The PDK used here is ASAP7 with modified .lib files: the timing, capacitance and power values were changed, while the .lef, .gds and wire RC files are unchanged. All results below are for the modified .lib, and differ from what the original PDK gives.

**src/rtl/fetch_if.sv**
```systemverilog
// Fetch-side bundle: ROM read port, redirect strobe and the instruction handshake to decode.
// "master" is the sequencer side; "slave" is the environment (ROM + branch unit + decode).
interface fetch_if #(
  parameter int ADDR_WIDTH = 16,
  parameter int DATA_WIDTH = 16
);
  logic                  redirect_valid;
  logic [ADDR_WIDTH-1:0] redirect_pc;
  logic [ADDR_WIDTH-1:0] mem_addr;
  logic [DATA_WIDTH-1:0] mem_data;
  logic                  instr_valid;
  logic                  instr_ready;
  logic [DATA_WIDTH-1:0] instr;
  logic [ADDR_WIDTH-1:0] instr_pc;

  modport master (
    input  redirect_valid, redirect_pc, mem_data, instr_ready,
    output mem_addr, instr_valid, instr, instr_pc
  );

  modport slave (
    output redirect_valid, redirect_pc, mem_data, instr_ready,
    input  mem_addr, instr_valid, instr, instr_pc
  );
endinterface

```
**src/rtl/fetch_sequencer.sv**
```systemverilog
// Instruction fetch sequencer over a 1-cycle synchronous ROM; zero-bubble redirects, stall-hold on !instr_ready.
// Optional macro FETCH_PERF_CNT_EN adds a saturating accepted-instruction counter on fetch_count.
module fetch_sequencer #(
  parameter int                    ADDR_WIDTH = 16,
  parameter int                    DATA_WIDTH = 16,
  parameter logic [ADDR_WIDTH-1:0] RESET_PC   = '0
) (
  input  logic        clk,
  input  logic        rst_n,
  input  logic        en,
  fetch_if.master     bus,
  output logic [31:0] fetch_count
);

  typedef enum logic [1:0] {IDLE, RUN, HALT} state_t;

  state_t                state_q, state_d;
  logic [ADDR_WIDTH-1:0] req_pc;
  logic [ADDR_WIDTH-1:0] pc_inc;
  logic [ADDR_WIDTH-1:0] addr;
  logic                  valid;
  logic                  handshake;

  assign pc_inc = req_pc + ADDR_WIDTH'(1);

  always_ff @(posedge clk or negedge rst_n) begin
    if (!rst_n) begin
      state_q <= IDLE;
      req_pc  <= RESET_PC;
    end else begin
      state_q <= state_d;
      req_pc  <= addr;
    end
  end

  // req_pc always tracks the address just sent to the ROM, so holding it re-reads the same word.
  always_comb begin
    state_d   = state_q;
    addr      = req_pc;
    valid     = 1'b0;
    handshake = 1'b0;
    case (state_q)
      IDLE: begin
        if (bus.redirect_valid) addr = bus.redirect_pc;
        if (en) state_d = RUN;
      end
      RUN: begin
        if (bus.redirect_valid) begin
          addr = bus.redirect_pc;
          if (!en) state_d = HALT;
        end else begin
          valid = 1'b1;
          if (bus.instr_ready) begin
            addr      = pc_inc;
            handshake = 1'b1;
            if (!en) state_d = HALT;
          end
        end
      end
      HALT: begin
        if (bus.redirect_valid) addr = bus.redirect_pc;
        if (en) state_d = RUN;
      end
      default: state_d = IDLE;
    endcase
    if (!rst_n) addr = RESET_PC;
  end

  assign bus.mem_addr    = addr;
  assign bus.instr_valid = valid;
  assign bus.instr       = bus.mem_data;
  assign bus.instr_pc    = req_pc;

`ifdef FETCH_PERF_CNT_EN
  logic [31:0] cnt_q;

  always_ff @(posedge clk or negedge rst_n) begin
    if (!rst_n) begin
      cnt_q <= '0;
    end else if (handshake && (cnt_q != 32'hFFFF_FFFF)) begin
      cnt_q <= cnt_q + 32'd1;
    end
  end

  assign fetch_count = cnt_q;
`else
  logic unused_handshake;
  assign unused_handshake = handshake;
  assign fetch_count      = '0;
`endif

endmodule
```
**src/flat_wrapper.sv**
```systemverilog
// flat-port wrapper written by rule: the top's interface ports become plain ports
module fetch_sequencer_flat 
#(
  parameter int                    ADDR_WIDTH = 16,
  parameter int                    DATA_WIDTH = 16,
  parameter logic [ADDR_WIDTH-1:0] RESET_PC   = '0
)
  (clk, rst_n, en, fetch_count, bus_redirect_valid, bus_redirect_pc, bus_mem_data, bus_instr_ready, bus_mem_addr, bus_instr_valid, bus_instr, bus_instr_pc);
  fetch_if #(.ADDR_WIDTH(ADDR_WIDTH), .DATA_WIDTH(DATA_WIDTH)) bus_i ();
  input  logic clk;
  input  logic rst_n;
  input  logic en;
  output logic [31:0] fetch_count;
  input wire logic [$bits(bus_i.redirect_valid)-1:0] bus_redirect_valid;
  input wire logic [$bits(bus_i.redirect_pc)-1:0] bus_redirect_pc;
  input wire logic [$bits(bus_i.mem_data)-1:0] bus_mem_data;
  input wire logic [$bits(bus_i.instr_ready)-1:0] bus_instr_ready;
  output wire logic [$bits(bus_i.mem_addr)-1:0] bus_mem_addr;
  output wire logic [$bits(bus_i.instr_valid)-1:0] bus_instr_valid;
  output wire logic [$bits(bus_i.instr)-1:0] bus_instr;
  output wire logic [$bits(bus_i.instr_pc)-1:0] bus_instr_pc;
  assign bus_i.redirect_valid = bus_redirect_valid;
  assign bus_i.redirect_pc = bus_redirect_pc;
  assign bus_i.mem_data = bus_mem_data;
  assign bus_i.instr_ready = bus_instr_ready;
  assign bus_mem_addr = bus_i.mem_addr;
  assign bus_instr_valid = bus_i.instr_valid;
  assign bus_instr = bus_i.instr;
  assign bus_instr_pc = bus_i.instr_pc;
  fetch_sequencer #(.ADDR_WIDTH(ADDR_WIDTH), .DATA_WIDTH(DATA_WIDTH), .RESET_PC(RESET_PC)) u_core (.clk(clk), .rst_n(rst_n), .en(en), .bus(bus_i), .fetch_count(fetch_count));
endmodule
```
**config.mk**
```make
export PLATFORM = asap7
export DESIGN_NAME = fetch_sequencer_flat
export DESIGN_NICKNAME = d
export VERILOG_FILES = /design/src/rtl/fetch_if.sv /design/src/rtl/fetch_sequencer.sv /design/src/flat_wrapper.sv
export SDC_FILE = /design/constraint.sdc
export NUM_CORES = 1
export LEC_CHECK = 0
export ABC_AREA = 1
export BUFFER_PORTS_ARGS = -buffer_cell BUFx2_ASAP7_75t_R
export CORE_MARGIN = 3
export CORE_UTILIZATION = 50
export CORNER = TC
export CTS_CLUSTER_SIZE = 40
export DETAILED_ROUTE_END_ITERATION = 12
export PLACE_DENSITY = 0.95
export SLEW_MARGIN = 20
export SYNTH_ARGS = -nofsm -noshare
export SYNTH_HDL_FRONTEND = slang
export SYNTH_SLANG_ARGS = --single-unit
export TC_NLDM_LIB_FILES = /design/modified/asap7sc7p5t_AO_RVT_TT_nldm_211120.lib /design/modified/asap7sc7p5t_INVBUF_RVT_TT_nldm_220122.lib /design/modified/asap7sc7p5t_OA_RVT_TT_nldm_211120.lib /design/modified/asap7sc7p5t_SIMPLE_RVT_TT_nldm_211120.lib /design/modified/asap7sc7p5t_SEQ_RVT_TT_nldm_220123.lib
```
**constraint.sdc**
```tcl
# times in ps, capacitances in fF
create_clock -name clk -period 980 [get_ports clk]
set_clock_uncertainty 20 [all_clocks]
set_input_delay 0 -clock clk [delete_from_list [all_inputs] [get_ports clk]]
set_output_delay 0 -clock clk [all_outputs]
set_load 2 [all_outputs]
```
**asap7_excerpts/config.mk**
```make
# Some lines of asap7/config.mk
# The design's config.mk overrides what is set with ?=.
export DONT_USE_CELLS          = *x1p*_ASAP7* *xp*_ASAP7*
export DONT_USE_CELLS          += SDF* ICG*
export PLACE_DENSITY ?= 0.60
export MIN_ROUTING_LAYER       ?= M2
export MIN_CLK_ROUTING_LAYER   ?= M4
export MAX_ROUTING_LAYER       ?= M7
```
**asap7_excerpts/tech.lef**
```lef
# Some lines of asap7/lef/asap7_tech_1x_201209.lef
LAYER M2
  TYPE ROUTING ;
  DIRECTION HORIZONTAL ;
  WIDTH 0.018 ;
  PITCH 0.045 0.036 ;
END M2
LAYER M3
  TYPE ROUTING ;
  DIRECTION VERTICAL ;
  PITCH 0.036 ;
  WIDTH 0.018 ;
END M3
LAYER M4
  TYPE ROUTING ;
  DIRECTION HORIZONTAL ;
  PITCH 0.048 ;
  WIDTH 0.024 ;
END M4
LAYER M5
  TYPE ROUTING ;
  DIRECTION VERTICAL ;
  PITCH 0.048 ;
  WIDTH 0.024 ;
END M5
LAYER M6
  TYPE ROUTING ;
  DIRECTION HORIZONTAL ;
  PITCH 0.064 ;
  WIDTH 0.032 ;
END M6
LAYER M7
  TYPE ROUTING ;
  DIRECTION VERTICAL ;
  PITCH 0.064 ;
  WIDTH 0.032 ;
  TYPE ROUTING ;
  DIRECTION VERTICAL ;
END M7
# Some lines of asap7/lef/asap7sc7p5t_28_R_1x_220121a.lef
SITE asap7sc7p5t
  CLASS CORE ;
  SIZE 0.054 BY 0.270 ;
END asap7sc7p5t
```
**asap7_excerpts/setRC.tcl**
```tcl
# Some lines of asap7/setRC.tcl
# Resistance in kohm and capacitance in fF, per um of wire. Final timing uses extracted values instead.
set_layer_rc -layer M2 -resistance 4.62311E-02 -capacitance 1.84542E-01
set_layer_rc -layer M3 -resistance 3.63251E-02 -capacitance 1.53955E-01
set_layer_rc -layer M4 -resistance 2.03083E-02 -capacitance 1.89434E-01
set_layer_rc -layer M5 -resistance 1.93005E-02 -capacitance 1.71593E-01
set_layer_rc -layer M6 -resistance 1.18619E-02 -capacitance 1.76146E-01
set_layer_rc -layer M7 -resistance 1.25311E-02 -capacitance 1.47030E-01
set_wire_rc -signal -resistance 3.23151E-02 -capacitance 1.73323E-01
set_wire_rc -clock -resistance 5.13971E-02 -capacitance 1.44549E-01
```
**asap7_excerpts/modified/cells.lib**
```liberty
/* modified .lib (not the original values) */
/* Excerpt of the modified library that the flow read. Cells: for some kinds of gate, the type with
   the most total area after synthesis. Some cells of the worst setup path after synthesis are
   included. Some of that path's arcs have their delay table, with only the index points near the
   path's slews and loads. Of an arc's conditions, only those that set its delay on the path are
   kept. Further tables are examples, with their first few index points only. Units and nominal
   conditions, the same in each file, are given once. Everything else is left out. */
/* /design/modified/asap7sc7p5t_AO_RVT_TT_nldm_211120.lib (modified) */
library (asap7sc7p5t_AO_RVT_TT_nldm_211120) {
  delay_model : table_lookup;
  capacitive_load_unit (1,ff);
  leakage_power_unit : "1pW";
  time_unit : "1ps";
  voltage_unit : "1V";
  nom_voltage : 0.7;
  lu_table_template (delay_template_7x7_x1) {
    variable_1 : input_net_transition;
    variable_2 : total_output_net_capacitance;
  }
  power_lut_template (power_template_7x7_x1) {
    variable_1 : input_transition_time;
    variable_2 : total_output_net_capacitance;
  }
  cell (AOI21x1_ASAP7_75t_R) {
    area : 0.11664;
    leakage_power () {
      value : 91.4105;
    }
    pin (Y) {
      direction : output;
      function : "(!A1 * !B) + (!A2 * !B)";
      timing () {
        related_pin : "B";
        timing_sense : negative_unate;
        timing_type : combinational;
        when : "(A1 * !A2)";
        cell_rise (delay_template_7x7_x1) {
          index_1 ("5, 10, 20");
          index_2 ("0.36, 0.72");
          values ( \
            "11.7066, 13.6672", \
            "13.7053, 15.633", \
            "17.3925, 19.7912" \
          );
        }
      }
      internal_power () {
        related_pin : "B";
        when : "(!A1 * !A2)";
        rise_power (power_template_7x7_x1) {
          index_1 ("5, 10");
          index_2 ("0.36, 0.72, 1.44");
          values ( \
            "0.309462, 0.314277, 0.320152", \
            "0.302453, 0.308442, 0.31386" \
          );
        }
      }
    }
    pin (A1) {
      direction : input;
      capacitance : 1.15702;
    }
    pin (A2) {
      direction : input;
      capacitance : 1.00182;
    }
    pin (B) {
      direction : input;
      capacitance : 1.17974;
    }
  }
}
/* /design/modified/asap7sc7p5t_INVBUF_RVT_TT_nldm_220122.lib (modified) */
library (asap7sc7p5t_INVBUF_RVT_TT_nldm_211120) {
  lu_table_template (delay_template_7x7_x1) {
    variable_1 : input_net_transition;
    variable_2 : total_output_net_capacitance;
  }
  power_lut_template (power_template_7x7_x1) {
    variable_1 : input_transition_time;
    variable_2 : total_output_net_capacitance;
  }
  cell (BUFx2_ASAP7_75t_R) {
    area : 0.0729;
    leakage_power () {
      value : 150.069;
    }
    pin (Y) {
      direction : output;
      function : "A";
      timing () {
        related_pin : "A";
        timing_sense : positive_unate;
        timing_type : combinational;
        cell_rise (delay_template_7x7_x1) {
          index_1 ("5, 10, 20");
          index_2 ("1.44, 2.88");
          values ( \
            "19.8814, 23.7739", \
            "21.9683, 25.779", \
            "25.7609, 29.5974" \
          );
        }
      }
      internal_power () {
        related_pin : "A";
        rise_power (power_template_7x7_x1) {
          index_1 ("5, 10");
          index_2 ("1.44, 2.88, 5.76");
          values ( \
            "0.295448, 0.309577, 0.322335", \
            "0.289252, 0.302207, 0.316656" \
          );
        }
      }
    }
    pin (A) {
      direction : input;
      capacitance : 0.577021;
    }
  }
  cell (INVx1_ASAP7_75t_R) {
    area : 0.04374;
    leakage_power () {
      value : 40.4155;
    }
    pin (Y) {
      direction : output;
      function : "!A";
    }
    pin (A) {
      direction : input;
      capacitance : 0.638526;
    }
  }
  cell (INVx3_ASAP7_75t_R) {
    area : 0.0729;
    pin (Y) {
      direction : output;
      function : "!A";
      timing () {
        related_pin : "A";
        timing_sense : negative_unate;
        timing_type : combinational;
        cell_fall (delay_template_7x7_x1) {
          index_1 ("40, 80, 160");
          index_2 ("1.44, 2.88");
          values ( \
            "13.0819, 17.4265", \
            "16.893, 22.9498", \
            "21.6638, 29.9135" \
          );
        }
      }
    }
    pin (A) {
      direction : input;
      capacitance : 1.81987;
    }
  }
  cell (INVx4_ASAP7_75t_R) {
    area : 0.08748;
    pin (Y) {
      direction : output;
      function : "!A";
      timing () {
        related_pin : "A";
        timing_sense : negative_unate;
        timing_type : combinational;
        cell_fall (delay_template_7x7_x1) {
          index_1 ("40, 80");
          index_2 ("5.76, 11.52, 23.04");
          values ( \
            "20.886, 29.2696, 41.9881", \
            "27.6554, 39.2934, 56.281" \
          );
        }
      }
    }
    pin (A) {
      direction : input;
      capacitance : 2.40654;
    }
  }
}
/* /design/modified/asap7sc7p5t_OA_RVT_TT_nldm_211120.lib (modified) */
library (asap7sc7p5t_OA_RVT_TT_nldm_211120) {
  lu_table_template (delay_template_7x7_x1) {
    variable_1 : input_net_transition;
    variable_2 : total_output_net_capacitance;
  }
  cell (OA21x2_ASAP7_75t_R) {
    area : 0.10206;
    leakage_power () {
      value : 200.939;
    }
    pin (Y) {
      direction : output;
      function : "(A1 * B) + (A2 * B)";
      timing () {
        related_pin : "A1";
        timing_sense : positive_unate;
        timing_type : combinational;
        cell_fall (delay_template_7x7_x1) {
          index_1 ("5, 10, 20, 40");
          index_2 ("1.44, 2.88");
          values ( \
            "31.0168, 35.5493", \
            "32.6518, 37.1717", \
            "35.9325, 40.447", \
            "41.9104, 46.4563" \
          );
        }
      }
    }
    pin (A1) {
      direction : input;
      capacitance : 0.84312;
    }
    pin (A2) {
      direction : input;
      capacitance : 0.889034;
    }
    pin (B) {
      direction : input;
      capacitance : 0.870434;
    }
  }
}
/* /design/modified/asap7sc7p5t_SIMPLE_RVT_TT_nldm_211120.lib (modified) */
library (asap7sc7p5t_SIMPLE_RVT_TT_nldm_211120) {
  lu_table_template (delay_template_7x7_x1) {
    variable_1 : input_net_transition;
    variable_2 : total_output_net_capacitance;
  }
  cell (AND2x2_ASAP7_75t_R) {
    area : 0.08748;
    leakage_power () {
      value : 178.245;
    }
    pin (Y) {
      direction : output;
      function : "(A * B)";
    }
    pin (A) {
      direction : input;
      capacitance : 0.618657;
    }
    pin (B) {
      direction : input;
      capacitance : 0.673692;
    }
  }
  cell (AND2x4_ASAP7_75t_R) {
    area : 0.1458;
    pin (Y) {
      direction : output;
      function : "(A * B)";
      timing () {
        related_pin : "A";
        timing_sense : positive_unate;
        timing_type : combinational;
        cell_fall (delay_template_7x7_x1) {
          index_1 ("20, 40");
          index_2 ("5.76, 11.52");
          values ( \
            "22.841, 27.15", \
            "28.33, 32.7172" \
          );
        }
      }
    }
    pin (A) {
      direction : input;
      capacitance : 1.30921;
    }
    pin (B) {
      direction : input;
      capacitance : 1.26261;
    }
  }
  cell (NAND2x1_ASAP7_75t_R) {
    area : 0.08748;
    leakage_power () {
      value : 74.8131;
    }
    pin (Y) {
      direction : output;
      function : "(!A) + (!B)";
      timing () {
        related_pin : "A";
        timing_sense : negative_unate;
        timing_type : combinational;
        cell_rise (delay_template_7x7_x1) {
          index_1 ("5, 10");
          index_2 ("0.72, 1.44");
          values ( \
            "15.877, 20.4122", \
            "18.5015, 23.1856" \
          );
        }
      }
    }
    pin (A) {
      direction : input;
      capacitance : 1.32685;
    }
    pin (B) {
      direction : input;
      capacitance : 1.32704;
    }
  }
  cell (NOR2x1_ASAP7_75t_R) {
    area : 0.08748;
    leakage_power () {
      value : 68.9328;
    }
    pin (Y) {
      direction : output;
      function : "(!A * !B)";
    }
    pin (A) {
      direction : input;
      capacitance : 1.2517;
    }
    pin (B) {
      direction : input;
      capacitance : 1.27147;
    }
  }
  cell (NOR2x2_ASAP7_75t_R) {
    area : 0.1458;
    pin (Y) {
      direction : output;
      function : "(!A * !B)";
      timing () {
        related_pin : "B";
        timing_sense : negative_unate;
        timing_type : combinational;
        cell_rise (delay_template_7x7_x1) {
          index_1 ("5, 10, 20, 40");
          index_2 ("1.44, 2.88, 5.76, 11.52");
          values ( \
            "11.8512, 15.976, 24.1568, 40.1467", \
            "14.0452, 18.2802, 26.4824, 42.5017", \
            "17.648, 22.7342, 30.9385, 47.0835", \
            "22.4682, 29.1039, 39.6876, 56.2852" \
          );
        }
      }
    }
    pin (A) {
      direction : input;
      capacitance : 2.41349;
    }
    pin (B) {
      direction : input;
      capacitance : 2.56354;
    }
  }
  cell (TIEHIx1_ASAP7_75t_R) {
    area : 0.04374;
    leakage_power () {
      value : 1.16619;
    }
    pin (H) {
      direction : output;
      function : "1";
    }
  }
  cell (XOR2x2_ASAP7_75t_R) {
    area : 0.16038;
    leakage_power () {
      value : 244.081;
    }
    pin (Y) {
      direction : output;
      function : "(A * !B) + (!A * B)";
      timing () {
        related_pin : "A";
        timing_sense : positive_unate;
        timing_type : combinational;
        when : "!B";
        cell_rise (delay_template_7x7_x1) {
          index_1 ("5, 10");
          index_2 ("1.44, 2.88");
          values ( \
            "22.6214, 26.4579", \
            "23.806, 27.6399" \
          );
        }
      }
    }
    pin (A) {
      direction : input;
      capacitance : 1.30759;
    }
    pin (B) {
      direction : input;
      capacitance : 1.38028;
    }
  }
}
/* /design/modified/asap7sc7p5t_SEQ_RVT_TT_nldm_220123.lib (modified) */
library (asap7sc7p5t_SEQ_RVT_TT_nldm_220123) {
  lu_table_template (delay_template_7x7) {
    variable_1 : input_net_transition;
    variable_2 : total_output_net_capacitance;
  }
  power_lut_template (passive_power_template_7x1) {
    variable_1 : input_transition_time;
  }
  cell (DFFASRHQNx1_ASAP7_75t_R) {
    area : 0.37908;
    leakage_power () {
      value : 230.844;
    }
    pin (QN) {
      direction : output;
      function : "IQN";
      timing () {
        related_pin : "CLK";
        timing_sense : non_unate;
        timing_type : rising_edge;
        cell_rise (delay_template_7x7) {
          index_1 ("5, 10");
          index_2 ("2.88, 5.76");
          values ( \
            "89.0522, 108.379", \
            "91.4206, 110.749" \
          );
        }
      }
    }
    pin (CLK) {
      direction : input;
      capacitance : 0.490673;
      internal_power () {
        when : "(!D * !RESETN * !SETN * !QN)";
        rise_power (passive_power_template_7x1) {
          index_1 ("5, 10");
          values ( \
            "0.429893, 0.425214" \
          );
        }
      }
    }
    pin (D) {
      direction : input;
      capacitance : 0.59538;
    }
    pin (RESETN) {
      direction : input;
      capacitance : 0.784177;
    }
    pin (SETN) {
      direction : input;
      capacitance : 1.14422;
    }
    ff (IQN,IQNN) {
      clear : "!SETN";
      clocked_on : "CLK";
      next_state : "!D";
      preset : "!RESETN";
    }
  }
}
```
The following results are with the modified .lib, not the original.
# Cells and area after synthesis, for the excerpt's cell types
# synth_cell_usage
cell	count	total_area_um2
DFFASRHQNx1	18	6.823
BUFx2	49	3.572
AOI21x1	24	2.799
AND2x2	22	1.925
INVx1	25	1.094
OA21x2	10	1.021
NOR2x1	6	0.525
XOR2x2	3	0.481
AND2x4	3	0.437
INVx3	6	0.437
NOR2x2	3	0.437
INVx4	1	0.087
NAND2x1	1	0.087
TIEHIx1	1	0.044
types not in the excerpt (20)	62	6.998
all cells	234	26.769

# Cell delays on the worst setup path before layout
# Ideal clock, no wire load.
# synth_path_start
kind	reg2reg
launch_clock_arrival_ps	0.0
# synth_path_arcs
cell	arc	edges	in_slew_ps	load_cap_fF	arc_delay_ps	t_out_ps
DFFASRHQNx1	CLK->QN	rise->rise	0.0	3.29	89.5	89.5
INVx4	A->Y	rise->fall	58.6	10.35	31.9	121.4
AND2x4	A->Y	fall->fall	36.3	6.43	27.8	149.2
NOR2x2	B->Y	fall->rise	13.2	6.10	28.8	178.0
INVx3	A->Y	rise->fall	44.4	2.45	16.7	194.7
AOI21x1	B->Y	fall->rise	18.3	0.64	18.6	213.3
INVx1	A->Y	rise->fall	20.5	0.84	12.9	226.2
OA21x2	A1->Y	fall->fall	13.4	2.55	37.3	263.5
NOR2x2	B->Y	fall->rise	19.8	2.60	21.7	285.1
# synth_path_end
arrival_time_ps	285.1
required_ps	926.3
slack_ps	641.2

The following results are with the modified .lib, not the original.
==> summary.md <==
| Metric | Value |
|---|---|
| Routed vias | `2388` |
| Average cell area after synthesis | `about 0.11 um^2` |
| IO Pins | `118` |
| Total CTS buffers | `3` |
| Vias in the first global route | `approximately 2400` |
| Hold Crit Depth | `1` |
| Worst-Skew Late Latency | `57 ps` |
| Post-DP HPWL | `~640 um` |
| Post-Syn Instances | `around 230` |
| Placement row count | `26` |
| Via density | `around 5.9` |
| Initial Utilization | `52.3%` |
| Post-route design area | `between 30 and 40 um^2` |
| Die H | `roughly 13 um` |
| Final #Nets | `approximately 400` |
| Area Overhead vs Synth | `31.8%` |
| Placer Congestion | `about 0.54` |
| Final wirelength | `~920 um` |
| Root buf cell | `BUFx2` |
| Post-route antenna net violation count | `0` |
| Top cells by area, synth | `DFFASRHQNx1, BUFx2, AOI21x1, AND2x2, AND3x1` |
| Clock Pin Slew Worst Setup and Hold Paths | `between 40 and 50 ps` |
| Critical path arrival | `461 ps` |
| Buffers on Ports | `between 50 and 60` |
| Setup violations, final | `0` |
| Die Span X | `13.3 um` |
| WHS | `0.317 ps` |
| Leakage | `between 0.02 and 0.03 uW` |
| Unrepaired setup endpoints after global routing | `false` |
| Wire per inst | `2.25 um` |
| 1st-iter DRT viols | `49` |
| Period Utilization, post-route | `between 40% and 50%` |
| Synth Cell Area | `around 27 um^2` |
| Final WS setup | `499 ps` |
| Post-synthesis sequential area ratio | `25.5%` |
| Setup TNS | `0 ps` |
| Peak Freq | `2.08 GHz` |
| Drc violations | `0` |
| Crit path launch type | `flip-flop` |
| N_diodes | `0` |
| Max H-tree Level | `1` |
| Status | `finished clean` |
| Post-cts sizing count | `0` |
| Crit path time final | `approximately 480 ps` |
| Max_slew headroom | `a little over two fifths` |
| Final hold violations | `0` |
| Clock tree buffer depth | `2` |
| R2r setup slk | `580 ps` |
| Hold Crit Class | `input pin to output pin` |
| Core area | `roughly 50 um^2` |
| R2r endpoint | `u_core.bus.instr_pc[10]$_DFF_PN0_` |
| Tightest Pin Transition | `between 150 and 200 ps` |
| PwrDens | `roughly 4400 nW/um^2` |
| Total grt overflow | `0` |
| Worst r2r path cells | `7` |
| TritonCTS clock tree | `built` |
| Unique cell type count in the Yosys netlist | `34` |
| FF-to-FF Start | `u_core.state_q[0]$_DFFE_PN0P_` |
| Synth async-reset ratio | `between 90% and 100%` |
| DRT Pass-1 Iters | `4` |
| Number of max-cap violations | `0` |
| Synth area leader | `DFFASRHQNx1` |
| Crit path max fanout | `14` |
| Setup CP Type | `flip-flop to output pin` |
| CP Data Required Time | `roughly 960 ps` |
| Pins Over Slew Limit | `0` |
| DP Worst Slack | `between 500 and 600 ps` |
| Hold Crit Start | `bus_mem_data[10]` |
| First-pass GRT wire length | `1320 um` |
| Nature of the critical path endpoint | `output pin` |
| Top FF cell, synth | `DFFASRHQNx1` |
| Placement Cell Area | `just under 30 um^2` |
| Share of cells above drive strength 1 | `between 50 and 60%` |
| Synth Register Bits | `18` |
| Sink Count | `18` |
| VDD IR-drop max | `roughly 1.3 mV` |
| Die ar. | `between 150 and 200 um^2` |
| Worst min-delay path endpoint | `bus_instr[10]` |
| Synth warnings | `1` |
| Largest net degree at the start of global routing | `19` |
| Total Routing Usage GR | `~6%` |
| Final Util | `68.9%` |
| Top-area cell type share of the netlist area | `between 20% and 30%` |
[registers in the layout (all words and copies together), names as in the netlist]
register and cells:
u_core.state_q 2, u_core.bus.instr_pc 16
[cells in the final DEF (no fill, tap or decap), types with 5 or more instances in the layout]
cell,netlist,routed
INVx2,9,9
BUFx2,49,126
AND3x1,17,17
DFFASRHQNx1,18,18
TIEHIx1,1,18
OAI21x1,5,5
INVx3,6,6
AND2x2,22,22
AOI22x1,6,6
INVx1,25,25
NOR2x1,6,6
AOI21x1,24,24
TIELOx1,1,32
OA21x2,10,10
[synth_stat cells (all sizes together) (4+ instances only)]
cell type and n:
AND2 25, AND3 19, AOI21 24, AOI22 6
BUF 54, DFFASRHQN 18, INV 43, NOR2 9
OA21 10, OAI21 5, XOR2 4
[kinds of logic (layout without fill, tap and decap cells)]
family / after synthesis / in the layout / synth area share, %
buf+inv: 97 / 170 / 25.7
simple gates: 58 / 58 / 21.0
compound gates: 55 / 55 / 25.1
flops: 18 / 18 / 25.5
xor+xnor: 4 / 4 / 2.45
other cells: 2 / 50 / 0.327
[routing by layer]
| layer | up-vias | wire length (um) | part of all wire, % | GRT usage (%) |
|---|---|---|---|---|
| M1 | 891 | - | - | - |
| M2 | 1194 | 261 | 28 | 9.91 |
| M3 | 236 | 369 | 40 | 10.6 |
| M4 | 67 | 172 | 19 | 5.17 |
| M5 | 0 | 113 | 12 | 4.17 |
| M6 | 0 | 0 | 0 | 0 |
| M7 | - | 0 | 0 | 0 |
[worst max path at each step]
stage,end,slack (ps),start
2_1_floorplan,u_core.bus.instr_pc[6]$_DFF_PN0_,641,u_core.state_q[0]$_DFFE_PN0P_
3_3_place_gp,bus_mem_addr[9],579,u_core.state_q[0]$_DFFE_PN0P_
3_5_place_dp,bus_mem_addr[9],576,u_core.state_q[0]$_DFFE_PN0P_
4_1_cts,bus_mem_addr[9],502,u_core.state_q[0]$_DFFE_PN0P_
5_1_grt,bus_mem_addr[9],483,u_core.state_q[0]$_DFFE_PN0P_
6_report,bus_mem_addr[9],499,u_core.state_q[0]$_DFFE_PN0P_
[worst max-delay path: stages, from the launching register on]
cell         delay, ps
DFFASRHQNx1        111
INVx4               39
AND2x4              34
NOR2x2              59
AO22x1              65
AOI21x1             24
NOR2x1              25
BUFx2               43
[timing repair]
action | in CTS | in global routing
hold endpoints to repair | 52 | 0
hold buffers | 70 | 0
setup buffers | 0 | 0
[per-stage QoR]
stage	power (uW)	std cells
detailed placement	124	333
global route	160	407
CTS	155	407
finish	156	407
global placement	123	333
floorplan	115	282
[layout make-up]
class | count | area [um^2]
Sequential cell | 18 | 6.82
Multi-Input combinational cell | 117 | 13.0
Inverter | 43 | 2.39
Tap cell | 52 | 1.52
Timing Repair Buffer | 123 | 8.97
Clock buffer | 4 | 0.394
Fill cell | 279 | 15.9
Tie cell | 50 | 2.19
[where the power goes]
| group | leakage (uW) | internal, uW | switching, uW |
|---|---|---|---|
| sequential | 0.00225 | 36.0 | 5.13 |
| clock | 0.000488 | 11.2 | 7.90 |
| combinational | 0.0245 | 47.7 | 47.6 |
No activity file was read; power rests on OpenSTA's default activity.
